**src/rtl/str_usmul.sv**
```systemverilog
// Unsigned shift-add multiplier pipeline: out_product = multiplicand * multiplier (+ addend).
// Latency DW cycles, one transfer per cycle; each stage adds the shifted multiplicand for one multiplier bit.
// Optional macro STR_USMUL_ADDEND_EN seeds the accumulator with in_addend; otherwise in_addend is ignored.
module str_usmul #(
  parameter int DW = 8
) (
  input  logic            clk,
  input  logic            rst,
  input  logic [DW-1:0]   in_multiplicand,
  input  logic [DW-1:0]   in_multiplier,
  input  logic [DW-1:0]   in_addend,
  input  logic            in_last,
  input  logic            in_valid,
  output logic            in_ready,
  output logic [2*DW-1:0] out_product,
  output logic            out_last,
  output logic            out_valid,
  input  logic            out_ready
);

  // Per-stage registered state
  logic [2*DW-1:0] acc_q    [DW];
  logic [2*DW-1:0] acc_d    [DW];
  logic [DW-1:0]   mcand_q  [DW];
  logic [DW-1:0]   mcand_d  [DW];
  logic [DW-1:0]   mplier_q [DW];
  logic [DW-1:0]   mplier_d [DW];
  logic [DW-1:0]   last_q, last_d;
  logic [DW-1:0]   vld_q, vld_d;

  // Per-stage inputs (from the ports for stage 0, from the previous stage otherwise)
  logic [2*DW-1:0] stg_acc_in [DW];
  logic [DW-1:0]   stg_mc_in  [DW];
  logic [DW-1:0]   stg_mp_in  [DW];
  logic [DW-1:0]   stg_last_in;
  logic [DW-1:0]   stg_vld_in;

  // Backward ready chain
  logic [DW-1:0]   stg_irdy;
  logic [DW-1:0]   stg_ordy;
  logic            rdy_chain;

  logic [2*DW-1:0] acc_seed;

`ifdef STR_USMUL_ADDEND_EN
  assign acc_seed = {{DW{1'b0}}, in_addend};
`else
  assign acc_seed = '0;
`endif

  // The last stage's operand copies are not consumed, and in_addend is idle when the addend is disabled.
  logic unused_sink;
  assign unused_sink = ^{mcand_q[DW-1], mplier_q[DW-1], in_addend};

  assign stg_last_in = {last_q[DW-2:0], in_last};
  assign stg_vld_in  = {vld_q[DW-2:0], in_valid};

  // Route each stage's upstream data: ports into stage 0, stage i-1 into stage i
  always_comb begin
    stg_acc_in[0] = acc_seed;
    stg_mc_in[0]  = in_multiplicand;
    stg_mp_in[0]  = in_multiplier;
    for (int i = 1; i < DW; i++) begin
      stg_acc_in[i] = acc_q[i-1];
      stg_mc_in[i]  = mcand_q[i-1];
      stg_mp_in[i]  = mplier_q[i-1];
    end
  end

  // Ready ripples from the output back to stage 0: a stage can load if empty or draining this cycle
  always_comb begin
    stg_irdy  = '0;
    stg_ordy  = '0;
    rdy_chain = out_ready;
    for (int i = DW - 1; i >= 0; i--) begin
      stg_ordy[i] = rdy_chain;
      rdy_chain   = ~vld_q[i] | rdy_chain;
      stg_irdy[i] = rdy_chain;
    end
  end

  // Next state: load on input handshake (adding the shifted multiplicand for bit i), else hold
  always_comb begin
    acc_d    = acc_q;
    mcand_d  = mcand_q;
    mplier_d = mplier_q;
    last_d   = last_q;
    vld_d    = vld_q;
    for (int i = 0; i < DW; i++) begin
      if (stg_vld_in[i] && stg_irdy[i]) begin
        vld_d[i]    = 1'b1;
        mcand_d[i]  = stg_mc_in[i];
        mplier_d[i] = stg_mp_in[i];
        last_d[i]   = stg_last_in[i];
        if (stg_mp_in[i][i]) begin
          acc_d[i] = stg_acc_in[i] + ({{DW{1'b0}}, stg_mc_in[i]} << i);
        end else begin
          acc_d[i] = stg_acc_in[i];
        end
      end else if (stg_ordy[i]) begin
        vld_d[i] = 1'b0;
      end
    end
  end

  // Stage registers with synchronous clear
  always_ff @(posedge clk) begin
    if (rst) begin
      for (int i = 0; i < DW; i++) begin
        acc_q[i]    <= '0;
        mcand_q[i]  <= '0;
        mplier_q[i] <= '0;
      end
      last_q <= '0;
      vld_q  <= '0;
    end else begin
      acc_q    <= acc_d;
      mcand_q  <= mcand_d;
      mplier_q <= mplier_d;
      last_q   <= last_d;
      vld_q    <= vld_d;
    end
  end

  assign in_ready    = stg_irdy[0];
  assign out_product = acc_q[DW-1];
  assign out_last    = last_q[DW-1];
  assign out_valid   = vld_q[DW-1];

endmodule

```
**config.mk**
```make
export PLATFORM = asap7
export DESIGN_NAME = str_usmul
export DESIGN_NICKNAME = d
export VERILOG_FILES = /design/src/rtl/str_usmul.sv
export SDC_FILE = /design/constraint.sdc
export NUM_CORES = 1
export LEC_CHECK = 0
export BUFFER_PORTS_ARGS = -buffer_cell BUFx2_ASAP7_75t_R
export CAP_MARGIN = 20
export CORE_ASPECT_RATIO = 0.6
export CORE_UTILIZATION = 60
export CORNER = BC
export DETAILED_ROUTE_END_ITERATION = 12
export PLACE_DENSITY = 0.85
export SLEW_MARGIN = 0
export SYNTH_ARGS = -nofsm -noshare
export SYNTH_HDL_FRONTEND = slang
export SYNTH_SLANG_ARGS = --single-unit
```
**constraint.sdc**
```tcl
# times in ps, capacitances in fF
create_clock -name clk -period 425 [get_ports clk]
set_input_delay 42.5 -clock clk [delete_from_list [all_inputs] [get_ports clk]]
set_output_delay 42.5 -clock clk [all_outputs]
set_load 2 [all_outputs]
```
**asap7_excerpts/config.mk**
```make
# From asap7/config.mk (excerpt)
# The design's config.mk overrides what is set with ?=.
export DONT_USE_CELLS          = *x1p*_ASAP7* *xp*_ASAP7*
export DONT_USE_CELLS          += SDF* ICG*
export IO_PLACER_H             ?= M4
export IO_PLACER_V             ?= M5
export MIN_ROUTING_LAYER       ?= M2
export MIN_CLK_ROUTING_LAYER   ?= M4
export MAX_ROUTING_LAYER       ?= M7
```
**asap7_excerpts/tech.lef**
```lef
# From asap7/lef/asap7_tech_1x_201209.lef (excerpt)
LAYER M2
  TYPE ROUTING ;
  DIRECTION HORIZONTAL ;
  WIDTH 0.018 ;
  PITCH 0.045 0.036 ;
END M2
LAYER M3
  TYPE ROUTING ;
  DIRECTION VERTICAL ;
  PITCH 0.036 ;
  WIDTH 0.018 ;
END M3
LAYER M4
  TYPE ROUTING ;
  DIRECTION HORIZONTAL ;
  PITCH 0.048 ;
  WIDTH 0.024 ;
END M4
LAYER M5
  TYPE ROUTING ;
  DIRECTION VERTICAL ;
  PITCH 0.048 ;
  WIDTH 0.024 ;
END M5
LAYER M6
  TYPE ROUTING ;
  DIRECTION HORIZONTAL ;
  PITCH 0.064 ;
  WIDTH 0.032 ;
END M6
LAYER M7
  TYPE ROUTING ;
  DIRECTION VERTICAL ;
  PITCH 0.064 ;
  WIDTH 0.032 ;
  TYPE ROUTING ;
  DIRECTION VERTICAL ;
END M7
# From asap7/lef/asap7sc7p5t_28_R_1x_220121a.lef (excerpt)
SITE asap7sc7p5t
  CLASS CORE ;
  SIZE 0.054 BY 0.270 ;
END asap7sc7p5t
```
**asap7_excerpts/setRC.tcl**
```tcl
# From asap7/setRC.tcl (excerpt)
# Resistance in kohm and capacitance in fF, per um of wire. Final timing uses extracted values instead.
set_layer_rc -layer M2 -resistance 4.62311E-02 -capacitance 1.84542E-01
set_layer_rc -layer M3 -resistance 3.63251E-02 -capacitance 1.53955E-01
set_layer_rc -layer M4 -resistance 2.03083E-02 -capacitance 1.89434E-01
set_layer_rc -layer M5 -resistance 1.93005E-02 -capacitance 1.71593E-01
set_layer_rc -layer M6 -resistance 1.18619E-02 -capacitance 1.76146E-01
set_layer_rc -layer M7 -resistance 1.25311E-02 -capacitance 1.47030E-01
set_wire_rc -signal -resistance 3.23151E-02 -capacitance 1.73323E-01
set_wire_rc -clock -resistance 5.13971E-02 -capacitance 1.44549E-01
```
**asap7_excerpts/cells.lib**
```liberty
/* An excerpt, not the whole library; the values are those that the flow read. Cells: for some kinds
   of gate, the type with the most instances after synthesis of run 1. It also covers part of the
   worst setup path after synthesis of run 1. Delay tables are given for some arcs of that path, cut
   to the rows and columns near its slews and loads. Where several tables fit an arc's edges, the
   slowest sets its delay; tables that set no delay on this path are left out. All files have the
   units and conditions of the first. Everything else is left out. */
/* asap7/lib/NLDM/asap7sc7p5t_INVBUF_RVT_FF_nldm_220122.lib.gz */
library (asap7sc7p5t_INVBUF_RVT_FF_nldm_211120) {
  delay_model : table_lookup;
  capacitive_load_unit (1,ff);
  leakage_power_unit : "1pW";
  time_unit : "1ps";
  voltage_unit : "1V";
  input_threshold_pct_fall : 50;
  input_threshold_pct_rise : 50;
  nom_temperature : 0;
  nom_voltage : 0.77;
  output_threshold_pct_fall : 50;
  output_threshold_pct_rise : 50;
  slew_lower_threshold_pct_fall : 10;
  slew_lower_threshold_pct_rise : 10;
  slew_upper_threshold_pct_fall : 90;
  slew_upper_threshold_pct_rise : 90;
  operating_conditions (PVT_0P77V_0C) {
    process : 1;
    temperature : 0;
    voltage : 0.77;
  }
  lu_table_template (delay_template_7x7_x1) {
    variable_1 : input_net_transition;
    variable_2 : total_output_net_capacitance;
  }
  cell (BUFx2_ASAP7_75t_R) {
    area : 0.0729;
    pin (Y) {
      direction : output;
      function : "A";
      max_capacitance : 92.16;
      timing () {
        related_pin : "A";
        timing_sense : positive_unate;
        timing_type : combinational;
        cell_rise (delay_template_7x7_x1) {
          index_1 ("5, 10, 20, 40");
          index_2 ("2.88, 5.76");
          values ( \
            "15.1458, 19.2469", \
            "16.6819, 20.7855", \
            "19.4002, 23.4934", \
            "23.184, 27.2907" \
          );
        }
      }
    }
    pin (A) {
      direction : input;
      capacitance : 0.577042;
      rise_capacitance : 0.577042;
      fall_capacitance : 0.576706;
    }
  }
  cell (INVx1_ASAP7_75t_R) {
    area : 0.04374;
    leakage_power () {
      value : 32.6162;
    }
    pin (Y) {
      direction : output;
      function : "!A";
      max_capacitance : 46.08;
      timing () {
        related_pin : "A";
        timing_sense : negative_unate;
        timing_type : combinational;
        cell_fall (delay_template_7x7_x1) {
          index_1 ("5, 10");
          index_2 ("1.44, 2.88");
          values ( \
            "6.37879, 9.72935", \
            "7.93671, 11.3697" \
          );
        }
      }
    }
    pin (A) {
      direction : input;
      capacitance : 0.683716;
      rise_capacitance : 0.683678;
      fall_capacitance : 0.683716;
    }
  }
}
/* asap7/lib/NLDM/asap7sc7p5t_OA_RVT_FF_nldm_211120.lib.gz */
library (asap7sc7p5t_OA_RVT_FF_nldm_211120) {
  cell (OA211x2_ASAP7_75t_R) {
    area : 0.11664;
    leakage_power () {
      value : 109.87;
    }
    pin (Y) {
      direction : output;
      function : "(A1 * B * C) + (A2 * B * C)";
      max_capacitance : 92.16;
    }
    pin (A1) {
      direction : input;
      capacitance : 0.541166;
      rise_capacitance : 0.536639;
      fall_capacitance : 0.541166;
    }
    pin (A2) {
      direction : input;
      capacitance : 0.570419;
      rise_capacitance : 0.570067;
      fall_capacitance : 0.570419;
    }
    pin (B) {
      direction : input;
      capacitance : 0.437017;
      rise_capacitance : 0.437017;
      fall_capacitance : 0.430291;
    }
    pin (C) {
      direction : input;
      capacitance : 0.447261;
      rise_capacitance : 0.447261;
      fall_capacitance : 0.439142;
    }
  }
}
/* asap7/lib/NLDM/asap7sc7p5t_SIMPLE_RVT_FF_nldm_211120.lib.gz */
library (asap7sc7p5t_SIMPLE_RVT_FF_nldm_250407) {
  lu_table_template (delay_template_7x7) {
    variable_1 : input_net_transition;
    variable_2 : total_output_net_capacitance;
  }
  cell (FAx1_ASAP7_75t_R) {
    area : 0.20412;
    pin (CON) {
      direction : output;
      function : "(!A * !B) + (!A * !CI) + (!B * !CI)";
      max_capacitance : 46.08;
    }
    pin (SN) {
      direction : output;
      function : "(A * B * !CI) + (A * !B * CI) + (!A * B * CI) + (!A * !B * !CI)";
      max_capacitance : 46.08;
      timing () {
        related_pin : "CON";
        timing_sense : negative_unate;
        timing_type : combinational_fall;
        when : "(A * B * !CI)";
        cell_fall (delay_template_7x7) {
          index_1 ("10, 20, 40");
          index_2 ("0.72, 1.44, 2.88");
          values ( \
            "8.70379, 11.0591, 15.6481", \
            "10.9948, 13.9784, 18.8342", \
            "13.8285, 17.8343, 24.2401" \
          );
        }
      }
    }
    pin (A) {
      direction : input;
      capacitance : 2.04328;
      rise_capacitance : 2.04328;
      fall_capacitance : 2.0414;
    }
    pin (B) {
      direction : input;
      capacitance : 2.24198;
      rise_capacitance : 2.23871;
      fall_capacitance : 2.24198;
    }
    pin (CI) {
      direction : input;
      capacitance : 1.65129;
      rise_capacitance : 1.64904;
      fall_capacitance : 1.65129;
    }
  }
  cell (NAND2x1_ASAP7_75t_R) {
    area : 0.08748;
    cell_leakage_power : 73.0228;
    leakage_power () {
      value : 73.0228;
    }
    pin (Y) {
      direction : output;
      function : "(!A) + (!B)";
      max_capacitance : 46.08;
    }
    pin (A) {
      direction : input;
      capacitance : 1.07898;
      rise_capacitance : 1.07898;
      fall_capacitance : 1.04531;
    }
    pin (B) {
      direction : input;
      capacitance : 1.08055;
      rise_capacitance : 1.07894;
      fall_capacitance : 1.08055;
    }
  }
  cell (NOR2x1_ASAP7_75t_R) {
    area : 0.08748;
    pin (Y) {
      direction : output;
      function : "(!A * !B)";
      max_capacitance : 46.08;
      timing () {
        related_pin : "A";
        timing_sense : negative_unate;
        timing_type : combinational;
        cell_fall (delay_template_7x7) {
          index_1 ("10, 20");
          index_2 ("1.44, 2.88, 5.76");
          values ( \
            "10.2766, 13.7406, 20.5226", \
            "13.0528, 16.8839, 23.7075" \
          );
        }
      }
    }
    pin (A) {
      direction : input;
      capacitance : 1.08944;
      rise_capacitance : 1.05275;
      fall_capacitance : 1.08944;
    }
    pin (B) {
      direction : input;
      capacitance : 1.10419;
      rise_capacitance : 1.10419;
      fall_capacitance : 1.10223;
    }
  }
  cell (OR2x2_ASAP7_75t_R) {
    area : 0.08748;
    pin (Y) {
      direction : output;
      function : "(A) + (B)";
      max_capacitance : 92.16;
      timing () {
        related_pin : "B";
        timing_sense : positive_unate;
        timing_type : combinational;
        cell_fall (delay_template_7x7) {
          index_1 ("10, 20");
          index_2 ("1.44, 2.88");
          values ( \
            "17.7157, 20.1673", \
            "20.7449, 23.1828" \
          );
        }
      }
    }
    pin (A) {
      direction : input;
      capacitance : 0.574119;
      rise_capacitance : 0.561511;
      fall_capacitance : 0.574119;
    }
    pin (B) {
      direction : input;
      capacitance : 0.572042;
      rise_capacitance : 0.572042;
      fall_capacitance : 0.571471;
    }
  }
}
/* asap7/lib/NLDM/asap7sc7p5t_SEQ_RVT_FF_nldm_220123.lib */
library (asap7sc7p5t_SEQ_RVT_FF_nldm_220123) {
  cell (DFFHQNx1_ASAP7_75t_R) {
    area : 0.2916;
    leakage_power () {
      value : 150.698;
    }
    pin (QN) {
      direction : output;
      function : "IQN";
      max_capacitance : 46.08;
    }
    pin (CLK) {
      direction : input;
      capacitance : 0.52201;
      rise_capacitance : 0.517449;
      fall_capacitance : 0.52201;
    }
    pin (D) {
      direction : input;
      capacitance : 0.62135;
      rise_capacitance : 0.62135;
      fall_capacitance : 0.619256;
    }
    ff (IQN,IQNN) {
      clocked_on : "CLK";
      next_state : "!D";
    }
  }
}
```
# The excerpt's cells in the synthesized netlist of run 1
# synth_cell_usage
cell_type,n,area_um2
DFFHQNx1,199,58.028
OA211x2,172,20.062
NAND2x1,133,11.635
INVx1,129,5.642
BUFx2,120,8.748
OR2x2,57,4.986
NOR2x1,27,2.362
FAx1,8,1.633
types not in the excerpt (28),469,55.171
total,1314,168.268

# Worst setup path after synthesis of run 1, arc by arc
# No wires, ideal clock.
# synth_path_start
path_type,reg-to-reg
launch_clk_at_ps,0.0
# synth_path_arcs
cell_type,arc,edges,input_transition_ps,fanout,output_load_fF,arc_delay_ps
DFFHQNx1,CLK->QN,rise->rise,0.0,1,0.58,31.5
BUFx2,A->Y,rise->rise,11.7,6,5.76,21.2
NOR2x1,A->Y,rise->fall,20.0,1,1.65,13.6
FAx1,CI->CON,fall->rise,16.9,2,2.16,24.7
MAJx2,C->Y,rise->rise,40.6,1,1.07,22.5
MAJx2,C->Y,rise->rise,8.6,2,2.16,19.2
MAJx2,C->Y,rise->rise,11.9,1,1.07,18.0
MAJx2,C->Y,rise->rise,8.3,1,0.68,16.5
INVx1,A->Y,rise->fall,7.5,1,1.65,7.6
FAx1,CI->CON,fall->rise,10.1,2,1.61,19.8
FAx1,CON->SN,rise->fall,34.6,1,0.57,12.3
OR2x2,B->Y,fall->fall,19.3,1,0.44,18.8
OA211x2,C->Y,fall->fall,5.7,1,0.98,26.4
AOI211x1,B->Y,fall->rise,10.1,1,0.62,10.1
# synth_path_end
arrival_time_ps,262.3
required_time_ps,412.0
setup_slack_ps,149.6

==> reports/metrics.yaml, run 1 <==
outcome:
  run_status: "complete, but fails checks"
  violations: "negative hold slack"
detailed_routing:
  wl_per_cell_um: 2.35
  wl_m3_um: 1310
  wl_m2_um: 1390
  routed.top_layer: "M5"
  ant_nets: 0
  wl_m4_um: 475
  drc: 0
  via_count: 11900
  vias_per_cell: 8.65
  drt_wl_total_um: 3220
  drtPass1Iterations: 4
  drtIter0Drc: 395
clocking:
  cts_buffer_depth: 2
  cts_buffers: 17
  insertion_delay_ps: 68
  clock_sinks: 199
  path_clk_slew_ps: 14
  tritoncts: "built"
  cts_root_buffer: "BUFx8"
  cts-htree-levels: 4
  post-cts-setup-buffers: 0
worst_setup_path:
  cp_cell_sequence: "OR4x1 > OR4x2 > BUFx2"
  cp-start-kind: "register"
  rr_worst_depth: 5
  crit_cells: 3
  crit_family: "simple AND/OR/NAND/NOR gates"
  crit_path_top_delay_cell: "OR4x1"
  path_max_fanout: 17
  worstSetupPathType: "register to output port"
  cp.arrival_ps: 291
  critPathCaptureType: "output port"
  cp_num_buf_inv: 1
  critical_path_required_ps: 383
  max_stage_delay_ps: 74
synthesis:
  synth_adder_area_share: 0.0300
  synth_xor_area_frac: 0.0581
  synthCells: 1314
  synth_comb_area_leader: "compound AO/OA/AOI/OAI gates"
  syn_avg_cell_area_um2: 0.128
  synthFlopType: "DFFHQNx1"
  yosysWarnings: 1
  ys_async_sr_fraction: 0
  synth_fp_nets: 1351
  yosys.area_share.simple: 0.205
  synth_cell_type_count: 36
  ys_ff_latch: 199
  ys_seq_area_frac: 0.345
  syn-cell-area_um2: 168
  synth_compound_area_frac: 0.270
floorplanning:
  dieArea_um2: 354
  start_util: 0.615
  num_io_pins: 48
  core_area_um2: 273
  num_rows: 47
  die_y_um: 15.0
  die_x_um: 23.6
finish:
  seq_area_um2: 58.0
  num_antenna_cells: 0
  fillers: 1223
  area_growth_pct: 4.05
  drive_gt1_frac: 0.396
  multi_input_area_um2: 94.7
  nets: 1301
sta:
  final.setup.worst_slack_ps: 91.1
  grt_setup_unrepaired: "no"
  period_share: 0.786
  finalCriticalPeriod_ps: 334
  fin_setup_tns_ps: 0
  clock_skew_ps: 14.3
  hold_viol: 1
  hold_slack_ps: -0.870
  max_freq_mhz: 3000
  relSlewSlack: 0.400
  finalSetupViolations: 0
  finalMaxSlewViolations: 0
  worst_pin_slew_ps: 192
grt:
  grt_use_total: 0.109
  grt_first_pass_wirelength_um: 5090
  grt_max_degree: 73
  grt_pass1_vias: 10200
  grt-ovfl-total: 0
pwr:
  cellPowerDensity_nw_per_um2: 9540
  peakVddDrop_mv: 9.65
  leakage_nw: 118
worst_hold_path:
  hold_path_class: "input port to register"
  worstHoldPathCells: 3
placement:
  port_buffers: 39
  place_ws_ps: 125
  place_hpwl_um: 2250
  globalplace.congestion: 0.579
run:
  maxCapViolations: 0
==> cells in the mapped netlist, types with 17 or more instances <==
cell type,n,share of area
AO21x1,52,0.027
OAI21x1,32,0.022
NAND2x1,133,0.069
DFFHQNx1,199,0.34
XNOR2x2,21,0.020
OA21x2,34,0.021
AOI21x1,28,0.019
OA211x2,172,0.12
AND2x2,39,0.020
OR2x2,57,0.030
AOI211x1,17,0.018
BUFx2,120,0.052
AND3x1,41,0.021
OR3x1,30,0.016
INVx1,129,0.034
XOR2x2,40,0.038
MAJx2,26,0.020
NOR2x1,27,0.014
==> registers in the layout, indices dropped and copies added (netlist names) <==
register     count
acc_q           83
mcand_q         56
mplier_q        28
out_product     16
last_q           8
vld_q            8
==> report_power, final <==
part / switching, W / total (W) / internal, W
Sequential: 0.0000328 / 0.000767 / 0.000734
Combinational: 0.0000704 / 0.000146 / 0.0000752
Clock: 0.000347 / 0.000758 / 0.000412
Total: 0.000450 / 0.00167 / 0.00122
==> cells in the final DEF (no fill, tap or decap), types with 7 or more instances in the layout <==
cell type | synthesis | layout
DFFHQNx1 | 199 | 199
OA211x2 | 172 | 172
NAND2x1 | 133 | 133
INVx1 | 129 | 128
OR2x2 | 57 | 57
BUFx2 | 120 | 55
AO21x1 | 52 | 52
AND3x1 | 41 | 41
XOR2x2 | 40 | 40
AND2x2 | 39 | 39
OA21x2 | 34 | 34
OAI21x1 | 32 | 32
OR3x1 | 30 | 30
AOI21x1 | 28 | 28
NOR2x1 | 27 | 27
MAJx2 | 26 | 26
XNOR2x2 | 21 | 21
AOI211x1 | 17 | 17
BUFx16f | 0 | 16
OA22x2 | 15 | 15
OR4x1 | 14 | 14
OAI22x1 | 13 | 13
AND4x1 | 11 | 11
OR5x1 | 10 | 10
FAx1 | 8 | 8
AND5x1 | 7 | 7
AO32x1 | 7 | 7
==> worst register-to-register path, stage by stage (launching register included) <==
cell and delay, ps:
DFFHQNx1 51, OR4x1 74, OR4x2 67, NAND2x2 50, AND2x2 31, OA21x2 15
==> logic make-up (layout without fill, tap and decap cells) <==
logic type | after synthesis | in the layout
XOR/XNOR | 61 | 61
flip-flops | 199 | 199
buffers and inverters | 259 | 222
AO/OA/AOI/OAI | 383 | 383
AND/OR/NAND/NOR | 378 | 378
adder cells (fa/ha/maj) | 34 | 34
==> layout make-up <==
type	count	share of cell area
Multi-Input combinational cell	856	0.541
Clock buffer	18	0.0316
Timing Repair Buffer	61	0.0266
Clock inverter	14	0.0213
Tap cell	94	0.0157
Sequential cell	199	0.331
Inverter	129	0.0323
==> worst paths after layout <==
kind,start,end,slack (ps)
hold reg to reg,vld_q[1],vld_q[2],30
setup reg to reg,vld_q[5],acc_q[116],122
setup / recovery,vld_q[5],in_ready,91
hold / removal,out_ready,vld_q[6],-0.9
==> stage by stage <==
| step | utilization | total power (W) | hold WS [ps] | instance area [um^2] | std cells |
|---|---|---|---|---|---|
| after floorplan | - | 0.000918 | 37.0 | 168 | 1314 |
| after global placement | 0.602 | 0.000927 | 37.7 | 165 | 1323 |
| after detailed placement | 0.602 | 0.000929 | 38.7 | 165 | 1323 |
| after CTS | 0.640 | 0.00167 | 5.65 | 175 | 1371 |
| after global routing | 0.640 | 0.00170 | 0.377 | 175 | 1371 |
| final | 0.640 | 0.00167 | -0.870 | 175 | 1371 |
==> routing by layer <==
metal	global-route usage	vias up
M4	0.0362	57
M1	-	4421
M3	0.173	943
M7	0	-
M5	0.0157	0
M2	0.313	6435
M6	0	0
==> repair_timing <==
action,in CTS,in global routing
hold buffers,16,0
hold endpoints to repair,16,0
gates resized for setup,0,0
(Power assumes the default switching activity.)
==> run 2: changes to the inputs <==
--- a/config.mk
+++ b/config.mk
@@ -8,10 +8,10 @@
 export BUFFER_PORTS_ARGS = -buffer_cell BUFx2_ASAP7_75t_R
 export CAP_MARGIN = 20
 export CORE_ASPECT_RATIO = 0.6
-export CORE_UTILIZATION = 60
+export CORE_UTILIZATION = 56
 export CORNER = BC
 export DETAILED_ROUTE_END_ITERATION = 12
-export PLACE_DENSITY = 0.85
+export PLACE_DENSITY = 0.83
 export SLEW_MARGIN = 0
 export SYNTH_ARGS = -nofsm -noshare
 export SYNTH_HDL_FRONTEND = slang
==> constraint.sdc (replaced) <==
# times in ps, capacitances in fF
create_clock -name clk -period 300 [get_ports clk]
set_input_delay 30 -clock clk [delete_from_list [all_inputs] [get_ports clk]]
set_output_delay 30 -clock clk [all_outputs]
set_load 2 [all_outputs]
==> run 2 against run 1 <==
Net effect:
- the flow now finishes without violations
- non-clock buffer count up 34
- count of clock-buffer cells in the layout up 3
- flip-flop and latch count unchanged
- clock power up 50%
- sequential share of layout area down 0.48 points
- sequential power up 41%
- worst setup slack worse by 76 ps
- hold slack better by 1.4 ps
- cell count up 2.8%
- utilization down 3.8 points
- clock skew down 7.7 ps
- critical endpoint is now acc_q[103]
- largest cell class unchanged
- largest power group is now clock
==> reports/metrics.yaml, run 2 (synthesized netlist as in run 1, its figures left out) <==
outcome:
  run_status: "finished clean"  # was complete, but fails checks
clocking:
  cts_root_buffer: "BUFx8"  # unchanged
  path_clk_slew_ps: 13  # was 14 ps
  insertion_delay_ps: 62  # was 68 ps
  cts-htree-levels: 4  # unchanged
  cts_buffer_depth: 2  # unchanged
  post_cts_resized: 0  # unchanged
  cts_buffers: 17  # unchanged
  clock_sinks: 199  # unchanged
  tritoncts: "built"  # unchanged
floorplanning:
  num_io_pins: 48  # unchanged
  start_util: 0.570  # was 0.615
  die_x_um: 24.4  # was 23.6 um
  die_y_um: 15.4  # was 15.0 um
  num_rows: 49  # was 47
  dieArea_um2: 376  # was 354 um^2
  core_area_um2: 295  # was 273 um^2
sta:
  relSlewSlack: 0.630  # was 0.400
  finalMaxSlewViolations: 0  # unchanged
  period_share: 0.949
  clock_skew_ps: 6.56  # was 14.3 ps
  final.setup.worst_slack_ps: 15.3  # was 91.1 ps
  max_freq_mhz: 3510
  worst_pin_slew_ps: 118  # was 192 ps
  finalCriticalPeriod_ps: 285
  fin_setup_tns_ps: 0  # unchanged
  grt_setup_unrepaired: "no"  # unchanged
  finalSetupViolations: 0  # unchanged
  hold_viol: 0  # was 1
grt:
  grt_first_pass_wirelength_um: 5070  # was 5090 um
  grt_pass1_vias: 10000  # was 10200
  grt_use_total: 0.102  # was 0.109
  grt-ovfl-total: 0  # unchanged
  grt_max_degree: 50  # was 73
finish:
  seq_area_um2: 58.0  # unchanged
  area_growth_pct: 5.59  # was 4.05%
  fillers: 1332  # was 1223
  largest_register_ffs: 83  # unchanged
  fin_util: 0.602  # was 0.640
  reg_top3: "acc_q (83), mcand_q (56), mplier_q (28)"  # unchanged
  mostFrequentLayoutCell: "DFFHQNx1"  # unchanged
  nets: 1335  # was 1301
  regMostFlops: "acc_q"  # unchanged
  final_cell_mix: "199 x DFFHQNx1, 172 x OA211x2, 133 x NAND2x1"  # unchanged
  num_antenna_cells: 0  # unchanged
  drive_gt1_frac: 0.412  # was 0.396
  multi_input_area_um2: 94.7  # unchanged
worst_setup_path:
  rr_worst_depth: 11  # was 5
  cp-startpoint: "mcand_q[57]"  # was vld_q[5]
  r2r_end: "acc_q[103]"  # was acc_q[116]
  cp.arrival_ps: 331  # was 291 ps
  cp-start-kind: "register"  # unchanged
  reg2reg_from: "mcand_q[57]"  # was vld_q[5]
  critical_path_required_ps: 346  # was 383 ps
  cp-endpoint: "acc_q[103]"  # was in_ready
  critPathCaptureType: "register"  # was output port
  worstSetupPathType: "register to register"  # was register to output port
  ff2ff_setup_slack_ps: 15  # was 122 ps
  path_max_fanout: 3  # was 17
run:
  maxCapViolations: 0  # unchanged
detailed_routing:
  via_count: 11700  # was 11900
  drt_wl_total_um: 3170  # was 3220 um
  drtIter0Drc: 410  # was 395
  drtPass1Iterations: 4  # unchanged
  vias_per_cell: 8.31  # was 8.65
  wl_per_cell_um: 2.25  # was 2.35 um
  drc: 0  # unchanged
  ant_nets: 0  # unchanged
placement:
  place_ws_ps: 25.1  # was 125 ps
  place_hpwl_um: 2240  # was 2250 um
  globalplace.congestion: 0.578  # was 0.579
  port_buffers: 39  # unchanged
pwr:
  peakVddDrop_mv: 5.31  # was 9.65 mV
  leakage_nw: 121  # was 118 nW
  cellPowerDensity_nw_per_um2: 13700  # was 9540 nW/um^2
worst_hold_path:
  hold_path_class: "input port to register"  # unchanged
-- run 2: cell types whose count changed in the layout (fill, tap and decap cells not counted) --
cell / change
BUFx2: +18
BUFx3: +17
CKINVDCx10: -3
CKINVDCx5p33: -3
BUFx24: +2
CKINVDCx8: +2
INVx3: -2
CKINVDCx6p67: +1
CKINVDCx9p33: -1
INVx5: +1
INVx6: +1
INVx8: +1
-- run 2: routing by layer --
metal	share of wire	vias to the layer above	wire, um	GRT usage
M4	0.14	42	445	0.0352
M2	0.45	6352	1420	0.299
M7	0	-	0	0
M1	-	4489	-	-
M3	0.41	824	1290	0.159
M5	0.0076	0	24	0.0101
M6	0	0	0	0
-- run 2: metrics by stage --
stage | instances | power, W | hold slack [ps] | cell area, um^2
finish | 1409 | 0.00244 | 0.495 | 178
global route | 1409 | 0.00248 | 0.356 | 178
CTS | 1402 | 0.00243 | 0.174 | 177
detailed placement | 1344 | 0.00132 | 38.7 | 166
global placement | 1344 | 0.00132 | 37.7 | 166
floorplan | 1314 | 0.00130 | 37.0 | 168
-- run 2: cell type report --
cell class | count | share of cell area
flip-flops and latches | 199 | 0.327
inverters | 129 | 0.0318
clock buffers | 21 | 0.0365
multi-input cells | 856 | 0.533
clock inverters | 11 | 0.0142
well taps | 98 | 0.0161
repair buffers | 95 | 0.0415
-- run 2: worst min-delay path by stage --
| stage | end | cells after the start | slack (ps) | from |
|---|---|---|---|---|
| floorplan | vld_q[4] | 1 | 37 | vld_q[3] |
| global placement | vld_q[2] | 1 | 38 | vld_q[1] |
| detailed placement | vld_q[4] | 1 | 39 | vld_q[3] |
| CTS | mplier_q[62] | 3 | 0.2 | in_multiplier[6] |
| global route | mcand_q[56] | 3 | 0.4 | in_multiplicand[0] |
| finish | vld_q[0] | 2 | 0.5 | rst |
-- run 2: critical path: stages, from the launching register on --
cell and delay [ps]:
DFFHQNx1 40, INVx1 19, FAx1 26, MAJx2 26, MAJx2 22, MAJx2 21
MAJx2 19, INVx1 9, FAx1 29, OR2x2 20, OA211x2 27, AOI211x1 11
-- run 2: repair_timing --
item | CTS | global route
setup buffers | 0 | 0
endpoints found under the hold margin | 27 | 9
hold buffers | 26 | 7
-- run 2: where the power goes --
group          switching (W)  internal, W
Clock               0.000477     0.000662
Sequential         0.0000429      0.00104
Combinational       0.000105     0.000112
Total               0.000624      0.00181
==> run 3: changes to the inputs <==
--- a/config.mk
+++ b/config.mk
@@ -11,7 +11,7 @@
 export CORE_UTILIZATION = 56
 export CORNER = BC
 export DETAILED_ROUTE_END_ITERATION = 12
-export PLACE_DENSITY = 0.83
+export PLACE_DENSITY = 0.82
 export SLEW_MARGIN = 0
 export SYNTH_ARGS = -nofsm -noshare
 export SYNTH_HDL_FRONTEND = slang
==> run 3 against run 2 <==
Net effect:
- count of clock-buffer cells in the layout increased by 2
- cell count is 0.85% higher
- fmax down 0.95%
- critical path type is now register to output port
- highest routed layer is now M7
==> reports/metrics.yaml, run 3 (synthesized netlist as in run 1, its figures left out) <==
outcome:
  run_status: "finished clean"  # unchanged
sta:
  relSlewSlack: 0.419  # was 0.630
  finalMaxSlewViolations: 0  # unchanged
  hold_viol: 0  # unchanged
  grt_setup_unrepaired: "no"  # unchanged
  period_share: 0.958  # was 0.949
  max_freq_mhz: 3480  # was 3510 MHz
  fin_setup_tns_ps: 0  # unchanged
  finalCriticalPeriod_ps: 287  # was 285 ps
  finalSetupViolations: 0  # unchanged
  worst_pin_slew_ps: 186  # was 118 ps
  clock_skew_ps: 15.8  # was 6.56 ps
floorplanning:
  dieArea_um2: 376  # unchanged
  num_io_pins: 48  # unchanged
  core_area_um2: 295  # unchanged
  die_y_um: 15.4  # unchanged
  start_util: 0.570  # unchanged
  num_rows: 49  # unchanged
  die_x_um: 24.4  # unchanged
worst_hold_path:
  hold_path_class: "input port to register"  # unchanged
  worstHoldPathCells: 4  # was 2
finish:
  nets: 1347  # was 1335
  final_cell_mix: "199 x DFFHQNx1, 172 x OA211x2, 133 x NAND2x1"  # unchanged
  area_growth_pct: 5.82  # was 5.59%
  regMostFlops: "acc_q"  # unchanged
  mostFrequentLayoutCell: "DFFHQNx1"  # unchanged
  drive_gt1_frac: 0.418  # was 0.412
  design_area_um2: 178  # about the same
  largest_register_ffs: 83  # unchanged
  reg_top3: "acc_q (83), mcand_q (56), mplier_q (28)"  # unchanged
  num_antenna_cells: 0  # unchanged
run:
  maxCapViolations: 0  # unchanged
detailed_routing:
  vias_per_cell: 8.40  # was 8.31
  drtPass1Iterations: 4  # unchanged
  drt_wl_total_um: 3230  # was 3170 um
  wl_per_cell_um: 2.27  # was 2.25 um
  drtIter0Drc: 454  # was 410
  via_count: 11900  # was 11700
  drc: 0  # unchanged
  ant_nets: 0  # unchanged
worst_setup_path:
  critical_path_required_ps: 270  # was 346 ps
  cp-start-kind: "register"  # unchanged
  worstSetupPathType: "register to output port"  # was register to register
  crit_path_top_delay_cell: "OR4x2"  # was DFFHQNx1
  cp.arrival_ps: 257  # was 331 ps
  rr_worst_depth: 11  # unchanged
  crit_top_cell: "OR4x2"  # was MAJx2
  cp_cell_sequence: "OR4x2 > OR4x2 > BUFx3 > BUFx2"  # was INVx1 > FAx1 > MAJx2 > MAJx2 > MAJx2 > MAJx2 > INVx1 > FAx1 > OR2x2 > OA211x2 > AOI211x1
  max_stage_delay_ps: 52  # was 40 ps
  critPathCaptureType: "output port"  # was register
  path_max_fanout: 13  # was 3
pwr:
  peakVddDrop_mv: 5.28  # was 5.31 mV
  leakage_nw: 122  # was 121 nW
  cellPowerDensity_nw_per_um2: 13500  # was 13700 nW/um^2
grt:
  grt_max_degree: 50  # unchanged
  grt_use_total: 0.104  # was 0.102
  grt_pass1_vias: 10400  # was 10000
  grt_first_pass_wirelength_um: 5140  # was 5070 um
  grt-ovfl-total: 0  # unchanged
clocking:
  cts_buffers: 17  # unchanged
  cts_root_buffer: "BUFx8"  # unchanged
  path_clk_slew_ps: 13  # about the same
  cts-htree-levels: 4  # unchanged
  clock_sinks: 199  # unchanged
  tritoncts: "built"  # unchanged
  cts_buffer_depth: 2  # unchanged
  insertion_delay_ps: 69  # was 62 ps
placement:
  globalplace.congestion: 0.577  # was 0.578
  place_area_um2: 166  # about the same
  port_buffers: 39  # unchanged
  place_hpwl_um: 2300  # was 2240 um
## run 3: worst max-delay path, delay by kind of cell (launching register included)
family / cells / cell delay (ps)
flip-flops: 1 / 50
AND/OR/NAND/NOR: 2 / 93
buffers and inverters: 2 / 45
## run 3: final cells by class
type | count | area [um^2]
sequential | 199 | 58.0
fill | 1288 | 117
clock inverter | 9 | 2.13
multi-input combinational | 856 | 94.8
inverter | 129 | 5.66
timing repair buffer | 107 | 8.24
tap | 98 | 2.86
clock buffer | 23 | 6.40
## run 3: worst paths after layout
check	from	slack, ps	end
setup reg to reg	mcand_q[57]	16	acc_q[103]
hold / removal	out_ready	3	vld_q[6]
hold reg to reg	vld_q[4]	36	vld_q[5]
setup / recovery	vld_q[7]	13	in_ready
## run 3: repair_timing
action                                  in CTS  in global routing
setup buffers                                0                  0
hold buffers                                32                 10
endpoints found under the setup margin       0                  1
gates resized for setup                      0                  1
endpoints found under the hold margin       27                 10
## run 3: metrics by stage
stage               hold WS (ps)  total power, W  instances  utilization  worst slack (ps)
finish                      3.14         0.00240       1421        0.603              12.6
global placement            38.0         0.00132       1347        0.564              26.5
global route                4.12         0.00244       1421        0.603              6.25
floorplan                   37.0         0.00130       1314            -              24.6
detailed placement          38.3         0.00132       1347        0.564              26.7
CTS                        0.169         0.00239       1411        0.601              4.85
## run 3: report_power, final
group	total (W)	internal, W	leakage (nW)	switching, W
sequential	0.00108	0.00104	32.6	0.0000431
clock	0.00109	0.000637	7.31	0.000457
combinational	0.000221	0.000115	81.6	0.000106
## run 3: metal layers
metal  track usage  up-vias  wire, um
M7               0        -         1
M6               0        2         0
M5          0.0127        2        28
M4          0.0334       44       428
M3           0.170      831      1350
M2           0.294     6551      1430
M1               -     4513         -
